--- src/rtl/rs_pkg.sv ---
// Shared constants for the reservation-station banks: reserved tags, unit tag bases, opcodes.
package rs_pkg;

    localparam int unsigned DEF_TAG_W = 8;
    localparam int unsigned DEF_OP_W  = 3;

    localparam logic [DEF_TAG_W-1:0] TAG_NONE     = 8'b0111_1111;
    localparam logic [DEF_TAG_W-1:0] TAG_BASE_ADD = 8'b0010_0000;
    localparam logic [DEF_TAG_W-1:0] TAG_BASE_MUL = 8'b0100_0000;
    localparam logic [DEF_TAG_W-1:0] TAG_BASE_LW  = 8'b1000_0000;

    typedef enum logic [DEF_OP_W-1:0] {
        OP_LW   = 3'b000,
        OP_SW   = 3'b001,
        OP_ADD  = 3'b010,
        OP_MUL  = 3'b011,
        OP_MV   = 3'b100,
        OP_HALT = 3'b101
    } rs_op_e;

endpackage

--- src/rtl/rs_age_select.sv ---
// Age matrix over the bank's entries and one-hot pick of the oldest ready candidate.
module rs_age_select
    import rs_pkg::*;
#(
    parameter int unsigned DEPTH = 8
) (
    input  logic             clk,
    input  logic             rst_n,
    input  logic             i_flush,
    input  logic [DEPTH-1:0] i_alloc,
    input  logic [DEPTH-1:0] i_valid,
    input  logic [DEPTH-1:0] i_cand,
    output logic [DEPTH-1:0] o_pick,
    output logic             o_any
);

    // r_older[i][j]: entry i was allocated before entry j
    logic [DEPTH-1:0] r_older [DEPTH];
    logic [DEPTH-1:0] w_blocked;

    // A new entry is younger than everything currently valid; its own row is cleared
    always_ff @(posedge clk) begin
        if (!rst_n || i_flush) begin
            for (int i = 0; i < DEPTH; i++) begin
                r_older[i] <= '0;
            end
        end else begin
            for (int k = 0; k < DEPTH; k++) begin
                if (i_alloc[k]) begin
                    for (int i = 0; i < DEPTH; i++) begin
                        r_older[k][i] <= 1'b0;
                        if (i != k) begin
                            r_older[i][k] <= i_valid[i];
                        end
                    end
                end
            end
        end
    end

    // A candidate is blocked if any other candidate is older than it
    always_comb begin
        w_blocked = '0;
        for (int i = 0; i < DEPTH; i++) begin
            for (int j = 0; j < DEPTH; j++) begin
                if (j != i && i_cand[j] && r_older[j][i]) begin
                    w_blocked[i] = 1'b1;
                end
            end
        end
    end

    assign o_pick = i_cand & ~w_blocked;
    assign o_any  = |i_cand;

endmodule

--- src/rtl/rs_bank.sv ---
// Reservation-station bank: holds waiting instructions, snoops the CDBs for missing
// operands and dispatches the oldest fully-ready entry through a valid/ready handshake.
module rs_bank
    import rs_pkg::*;
#(
    parameter int unsigned      DEPTH     = 8,
    parameter int unsigned      WORD_SIZE = 32,
    parameter int unsigned      TAG_W     = 8,
    parameter int unsigned      OP_W      = 3,
    parameter int unsigned      NCDB      = 1,
    parameter logic [TAG_W-1:0] TAG_BASE  = TAG_W'(TAG_BASE_ADD)
) (
    input  logic                      clk,
    input  logic                      rst_n,
    input  logic                      flush,
    input  logic                      issue_valid,
    output logic                      issue_ready,
    input  logic [OP_W-1:0]           issue_op,
    input  logic [TAG_W-1:0]          issue_tag_a,
    input  logic [TAG_W-1:0]          issue_tag_b,
    input  logic [WORD_SIZE-1:0]      issue_val_a,
    input  logic [WORD_SIZE-1:0]      issue_val_b,
    output logic [TAG_W-1:0]          issue_alloc_tag,
    input  logic [NCDB-1:0]           cdb_valid,
    input  logic [NCDB*TAG_W-1:0]     cdb_tag,
    input  logic [NCDB*WORD_SIZE-1:0] cdb_data,
    output logic                      disp_valid,
    input  logic                      disp_ready,
    output logic [OP_W-1:0]           disp_op,
    output logic [WORD_SIZE-1:0]      disp_a,
    output logic [WORD_SIZE-1:0]      disp_b,
    output logic [TAG_W-1:0]          disp_tag,
    output logic [$clog2(DEPTH):0]    count,
    output logic                      empty
);

    localparam int unsigned IDX_W = $clog2(DEPTH);
    localparam int unsigned CNT_W = $clog2(DEPTH) + 1;
    localparam int unsigned TW1   = TAG_W + 1;

    localparam logic [TAG_W-1:0] L_TAG_NONE = TAG_W'(TAG_NONE);
    localparam logic [TW1-1:0]   TAG_FIRST  = TW1'(TAG_BASE);
    localparam logic [TW1-1:0]   TAG_LAST   = TW1'(TAG_BASE) + TW1'(DEPTH - 1);
    localparam logic [TW1-1:0]   TAG_NONE_X = TW1'(L_TAG_NONE);

    // Elaboration-time parameter sanity
    if (DEPTH < 2 || DEPTH > 32) begin : g_bad_depth
        $error("rs_bank: DEPTH must be in 2..32");
    end
    if (NCDB < 1 || NCDB > 4) begin : g_bad_ncdb
        $error("rs_bank: NCDB must be in 1..4");
    end
    if (TAG_LAST[TAG_W] || (TAG_NONE_X >= TAG_FIRST && TAG_NONE_X <= TAG_LAST)) begin : g_bad_tags
        $error("rs_bank: entry tag range wraps or reaches TAG_NONE");
    end

    logic [DEPTH-1:0]     r_valid;
    logic [DEPTH-1:0]     r_rdy_a;
    logic [DEPTH-1:0]     r_rdy_b;
    logic [OP_W-1:0]      r_op    [DEPTH];
    logic [TAG_W-1:0]     r_tag_a [DEPTH];
    logic [TAG_W-1:0]     r_tag_b [DEPTH];
    logic [WORD_SIZE-1:0] r_val_a [DEPTH];
    logic [WORD_SIZE-1:0] r_val_b [DEPTH];
    logic [CNT_W-1:0]     r_count;

    logic [IDX_W-1:0]     w_free_idx;
    logic                 w_has_free;
    logic                 w_issue_fire;
    logic                 w_disp_fire;
    logic [DEPTH-1:0]     w_alloc_oh;
    logic [DEPTH-1:0]     w_cand;
    logic [DEPTH-1:0]     w_pick;
    logic [DEPTH-1:0]     w_disp_oh;
    logic                 w_any;
    logic [WORD_SIZE:0]   w_cap_a;
    logic [WORD_SIZE:0]   w_cap_b;
    logic                 w_new_rdy_a;
    logic                 w_new_rdy_b;
    logic [WORD_SIZE-1:0] w_new_val_a;
    logic [WORD_SIZE-1:0] w_new_val_b;
    logic [WORD_SIZE:0]   w_snp_a [DEPTH];
    logic [WORD_SIZE:0]   w_snp_b [DEPTH];

    // Returns {hit, data}; the lowest matching port wins
    function automatic logic [WORD_SIZE:0] cdb_match(
        input logic [TAG_W-1:0]          tag,
        input logic [NCDB-1:0]           v,
        input logic [NCDB*TAG_W-1:0]     tags,
        input logic [NCDB*WORD_SIZE-1:0] data
    );
        logic [WORD_SIZE:0] res;
        res = '0;
        for (int p = int'(NCDB) - 1; p >= 0; p--) begin
            if (v[p] && tags[p*TAG_W +: TAG_W] == tag) begin
                res = {1'b1, data[p*WORD_SIZE +: WORD_SIZE]};
            end
        end
        return res;
    endfunction

    // Lowest-index free entry
    always_comb begin
        w_free_idx = '0;
        for (int i = DEPTH - 1; i >= 0; i--) begin
            if (!r_valid[i]) begin
                w_free_idx = IDX_W'(i);
            end
        end
    end

    assign w_has_free      = ~&r_valid;
    assign issue_ready     = w_has_free && !flush;
    assign issue_alloc_tag = TAG_BASE + TAG_W'(w_free_idx);
    assign w_issue_fire    = issue_valid && issue_ready;
    assign w_alloc_oh      = w_issue_fire ? (DEPTH'(1) << w_free_idx) : '0;

    // Operand capture at issue: immediate value, same-cycle CDB hit, or wait on tag
    assign w_cap_a     = cdb_match(issue_tag_a, cdb_valid, cdb_tag, cdb_data);
    assign w_cap_b     = cdb_match(issue_tag_b, cdb_valid, cdb_tag, cdb_data);
    assign w_new_rdy_a = (issue_tag_a == L_TAG_NONE) || w_cap_a[WORD_SIZE];
    assign w_new_rdy_b = (issue_tag_b == L_TAG_NONE) || w_cap_b[WORD_SIZE];
    assign w_new_val_a = (issue_tag_a == L_TAG_NONE) ? issue_val_a : w_cap_a[WORD_SIZE-1:0];
    assign w_new_val_b = (issue_tag_b == L_TAG_NONE) ? issue_val_b : w_cap_b[WORD_SIZE-1:0];

    always_comb begin
        for (int i = 0; i < DEPTH; i++) begin
            w_snp_a[i] = cdb_match(r_tag_a[i], cdb_valid, cdb_tag, cdb_data);
            w_snp_b[i] = cdb_match(r_tag_b[i], cdb_valid, cdb_tag, cdb_data);
        end
    end

    assign w_cand = r_valid & r_rdy_a & r_rdy_b;

    rs_age_select #(
        .DEPTH (DEPTH)
    ) u_age (
        .clk     (clk),
        .rst_n   (rst_n),
        .i_flush (flush),
        .i_alloc (w_alloc_oh),
        .i_valid (r_valid),
        .i_cand  (w_cand),
        .o_pick  (w_pick),
        .o_any   (w_any)
    );

    assign disp_valid  = w_any;
    assign w_disp_fire = w_any && disp_ready;
    assign w_disp_oh   = w_disp_fire ? w_pick : '0;

    // Dispatch mux from registered entry state only; zero when nothing is selected
    always_comb begin
        disp_op  = '0;
        disp_a   = '0;
        disp_b   = '0;
        disp_tag = '0;
        for (int i = 0; i < DEPTH; i++) begin
            if (w_pick[i]) begin
                disp_op  = r_op[i];
                disp_a   = r_val_a[i];
                disp_b   = r_val_b[i];
                disp_tag = TAG_BASE + TAG_W'(i);
            end
        end
    end

    always_ff @(posedge clk) begin
        if (!rst_n || flush) begin
            r_valid <= '0;
            r_rdy_a <= '0;
            r_rdy_b <= '0;
            r_count <= '0;
        end else begin
            r_count <= r_count + CNT_W'(w_issue_fire) - CNT_W'(w_disp_fire);
            for (int i = 0; i < DEPTH; i++) begin
                if (w_alloc_oh[i]) begin
                    r_valid[i] <= 1'b1;
                    r_op[i]    <= issue_op;
                    r_tag_a[i] <= issue_tag_a;
                    r_tag_b[i] <= issue_tag_b;
                    r_rdy_a[i] <= w_new_rdy_a;
                    r_rdy_b[i] <= w_new_rdy_b;
                    r_val_a[i] <= w_new_val_a;
                    r_val_b[i] <= w_new_val_b;
                end else if (r_valid[i]) begin
                    if (w_disp_oh[i]) begin
                        r_valid[i] <= 1'b0;
                    end
                    if (!r_rdy_a[i] && w_snp_a[i][WORD_SIZE]) begin
                        r_rdy_a[i] <= 1'b1;
                        r_val_a[i] <= w_snp_a[i][WORD_SIZE-1:0];
                    end
                    if (!r_rdy_b[i] && w_snp_b[i][WORD_SIZE]) begin
                        r_rdy_b[i] <= 1'b1;
                        r_val_b[i] <= w_snp_b[i][WORD_SIZE-1:0];
                    end
                end
            end
        end
    end

    assign count = r_count;
    assign empty = (r_count == '0);

endmodule

--- config.mk ---
export PLATFORM = ihp-sg13g2
export DESIGN_NAME = rs_bank
export DESIGN_NICKNAME = d
export VERILOG_FILES = /design/src/rtl/rs_pkg.sv /design/src/rtl/rs_age_select.sv /design/src/rtl/rs_bank.sv
export SDC_FILE = /design/constraint.sdc
export NUM_CORES = 2
export LEC_CHECK = 0
export ABC_AREA = 1
export CAP_MARGIN = 20
export CORE_MARGIN = 22
export CORE_UTILIZATION = 40
export DETAILED_ROUTE_END_ITERATION = 12
export DONT_BUFFER_PORTS = 1
export GPL_ROUTABILITY_DRIVEN = 0
export GPL_TIMING_DRIVEN = 0
export MAX_ROUTING_LAYER = Metal4
export PLACE_DENSITY = 0.58
export SYNTH_ARGS = -nofsm -noshare
export SYNTH_HDL_FRONTEND = slang
export SYNTH_HIERARCHICAL = 1
export SYNTH_SLANG_ARGS = --single-unit
--- constraint.sdc ---
create_clock -name clk -period 4.1 [get_ports clk]
set_input_delay 0.615 -clock clk [delete_from_list [all_inputs] [get_ports clk]]
set_output_delay 0.615 -clock clk [all_outputs]
set_load 0.03 [all_outputs]
==> flow_metrics.tcl <==
set metrics [dict create \
    crit_arrival_ns 3.28 \
    area_growth_pct 16.60 \
    setup_viol 0 \
    antenna_found_initial 4 \
    cts_num_sinks 748 \
    ios 219 \
    r2r_start "r_valid[7]$_SDFF_PP0_" \
    maxCapViolations 0 \
    netlist_instances 6343 \
    synthSimpleGateAreaFrac 0.3466 \
    seqCellArea_mm2 0.03666 \
    netlist.area_leader.share 0.4231 \
    clk_path_buf_depth 3 \
    final_cell_mix "nand2_1 (2320), nand3_1 (774), tiehi (749), dfrbpq_1 (741), buf_1 (555)" \
    core_mm2 0.2145 \
    finalHoldViolations 0 \
    ys_seq_elements 748 \
    htreeDepth 4 \
    hold_buffers 0 \
    yosys_warnings 4 \
    clock.fmax_mhz 256.8 \
    synthMuxAreaShare 0 \
    timing.hold.ws_ns 0.2882 \
    multiInputGateArea_mm2 0.03878 \
    fill_cells 13264 \
    p_seq_frac 0.577 \
    dieArea_mm2 0.2594 \
    grt_pass1_vias 47099 \
    worstMarginPinSlew_ns 0.9139 \
    numCtsBuffers 111 \
    avgSynthCellArea_um2 13.66 \
    drv_slew 0 \
    detail_route.vias_per_cell 6.768 \
    drc 0 \
    drive_gt1_frac 0.1058 \
    drtAntennaViolNets 0 \
    track_usage 0.2431 \
    fin_crit_sh 0.9497 \
    wl_per_cell_um 47.56 \
    pwr_density_cell_mw_per_mm2 170.1 \
    grt_start_max_net_pins 17 \
    synth_area_leaders "dfrbpq_1 (42%), nand2_1 (19%), nand3_1 (8.1%)" \
    drv_fanout 1 \
    power_leakage_nw 7571 \
    cp.required_ns 3.48 \
    ir_drop_mv 22.48 \
    synth_top_flop_cell "dfrbpq_1" \
    hold_depth 2 \
    netlist_area_mm2 0.08662 \
    end_kind "output port" \
    die_height_um 509.3 \
    routed-via-count 51818 \
    start_kind "flip-flop" \
    fin_crit_ns 3.894 \
    violations "fanout limit" \
    num_rows 122 \
    p_clk_frac 0.376 \
    slew_headroom 0.6355 \
    yosysSeqAreaShare 0.4231 \
    fin_util 0.4708 \
    tap_cells 0 \
    first_iter_violations 6090 \
    synth.largest_area_cell "dfrbpq_1" \
    root_buffer "buf_16" \
    portBuffers 0 \
    power.share.combinational 0.047 \
    clkTransAtPathRegs_ns 0.03 \
    drt_wl_total_mm 364.1 \
    cp_max_fo 8 \
    p_int_mw 14.12 \
    startpoint "r_valid[5]$_SDFF_PP0_" \
    overflow 0 \
    skew_ns 0.01929 \
    r2r_cells 13 \
    p_sw_frac 0.1779 \
    critPathKind "flip-flop to output port" \
    p_switching_mw 3.057 \
    cts_tree "done" \
    drt-pass1-iter-count 6 \
    synth-xor-area-share 0.01408 \
    fin_nets 7783 \
    die_w_um 509.3 \
    min_from "r_val_b[1][50]$_DFFE_PP_" \
    hp-class "flip-flop to flip-flop" \
    grt_pass1_wl_mm 478.4 \
    status "finished, violations left" \
    initial_utilization 0.4038 \
    place_hpwl_mm 298.6 \
    synth_comb_area_leader "simple AND/OR/NAND/NOR gates" \
    synth_cell_types 40 \
    synth-compound-area-share 0.08687 \
    clk_latency_ns 0.37 \
    final_common_cell "nand2_1" \
]
==> worst max-delay path, cell delays in order, from the launching register on <==
cell	delay, ns
dfrbpq_2	0.27
buf_4	0.16
and3_1	0.12
buf_1	0.12
buf_4	0.17
a21oi_1	0.09
nand3_1	0.06
nor2_1	0.06
buf_4	0.12
inv_1	0.16
nor2_1	0.06
buf_1	0.10
buf_4	0.17
buf_2	0.16
buf_2	0.16
a21oi_1	0.15
nand2_1	0.08
a221oi_1	0.68
==> flip-flops by register name (all words and copies together) (netlist names) <==
| register | flops |
|---|---|
| r_val_a | 256 |
| r_val_b | 256 |
| r_tag_a | 64 |
| r_tag_b | 64 |
| u_age/r_older | 56 |
| r_op | 24 |
| r_rdy_a | 8 |
| r_rdy_b | 8 |
| r_valid | 8 |
| count | 4 |
==> metrics by stage <==
step                      instances  setup TNS (ns)  instance area (um^2)  worst slack (ns)  power [mW]
after global placement         7097         -0.1591                 92090          -0.06452       10.69
after floorplan                7097               0                 92090             1.640       10.45
after CTS                      7654               0                100800         0.0002713       17.04
final                          7656               0                101000            0.2063       17.18
after global routing           7656       -0.003747                101000         -0.003747       17.39
after detailed placement       7540          -17.16                 95310           -0.4859       10.76
==> routing by layer <==
metal / routed length, um / share of wire / global-route usage
Metal5: 0 / 0 / -
Metal4: 39900 / 0.11 / 0.01235
Metal3: 174200 / 0.48 / 0.3063
Metal2: 149900 / 0.41 / 0.3952
==> final timing paths <==
path	slack [ns]	end
setup / recovery	0.21	disp_b[25]
hold / removal	0.29	r_val_b[1][50]$_DFFE_PP_
setup reg to reg	0.90	r_val_a[1][126]$_DFFE_PP_
hold reg to reg	0.29	r_val_b[1][50]$_DFFE_PP_
==> cell families (layout without fill, tap and decap cells) <==
logic type	count (synthesis)	after routing
buf+inv	999	1557
compound gates	738	738
simple gates	3771	3771
xor+xnor	84	84
other cells	3	758
flops	748	748
==> synth_stat cells, types with 9 or more instances <==
| master | n |
|---|---|
| buf_2 | 106 |
| nand2_1 | 2320 |
| xor2_1 | 33 |
| nand3b_1 | 13 |
| nand4_1 | 37 |
| nor2b_1 | 46 |
| dfrbpq_1 | 748 |
| inv_2 | 39 |
| inv_4 | 16 |
| nor2_1 | 288 |
| a22oi_1 | 51 |
| buf_8 | 151 |
| and3_1 | 14 |
| nand2b_1 | 63 |
| nand2_2 | 78 |
| buf_16 | 23 |
| nor2_2 | 18 |
| buf_1 | 210 |
| xnor2_1 | 51 |
| nand3_1 | 774 |
| nor3_1 | 66 |
| nor4_1 | 24 |
| inv_1 | 327 |
| a221oi_1 | 129 |
| a21oi_1 | 196 |
| nor3_2 | 9 |
| o21ai_1 | 354 |
| buf_4 | 122 |
==> power groups by stage <==
| stage | registers, mW | clock network, mW | logic [mW] |
|---|---|---|---|
| after floorplan | 9.99 | 0 | 0.457 |
| after global placement | 10.0 | 0 | 0.695 |
| after detailed placement | 10.0 | 0 | 0.760 |
| after CTS | 9.92 | 6.36 | 0.762 |
| after global routing | 9.92 | 6.63 | 0.848 |
| final | 9.92 | 6.46 | 0.806 |
==> layout make-up <==
class | instances | share of cell area
Antenna cell | 1 | 0.00005390
Buffer | 610 | 0.08895
Clock buffer | 113 | 0.05075
Clock inverter | 1 | 0.0001078
Inverter | 386 | 0.02292
Multi-Input combinational cell | 4593 | 0.3840
Sequential cell | 748 | 0.3630
Tie cell | 757 | 0.05440
Timing Repair Buffer | 447 | 0.03582
==> what timing repair did <==
action                     CTS  global route
pin swaps                   16            15
setup buffers                0             4
setup endpoints to repair   71            68
cloned                       0             0
resized for setup          118            51
(Power assumes the default switching activity.)
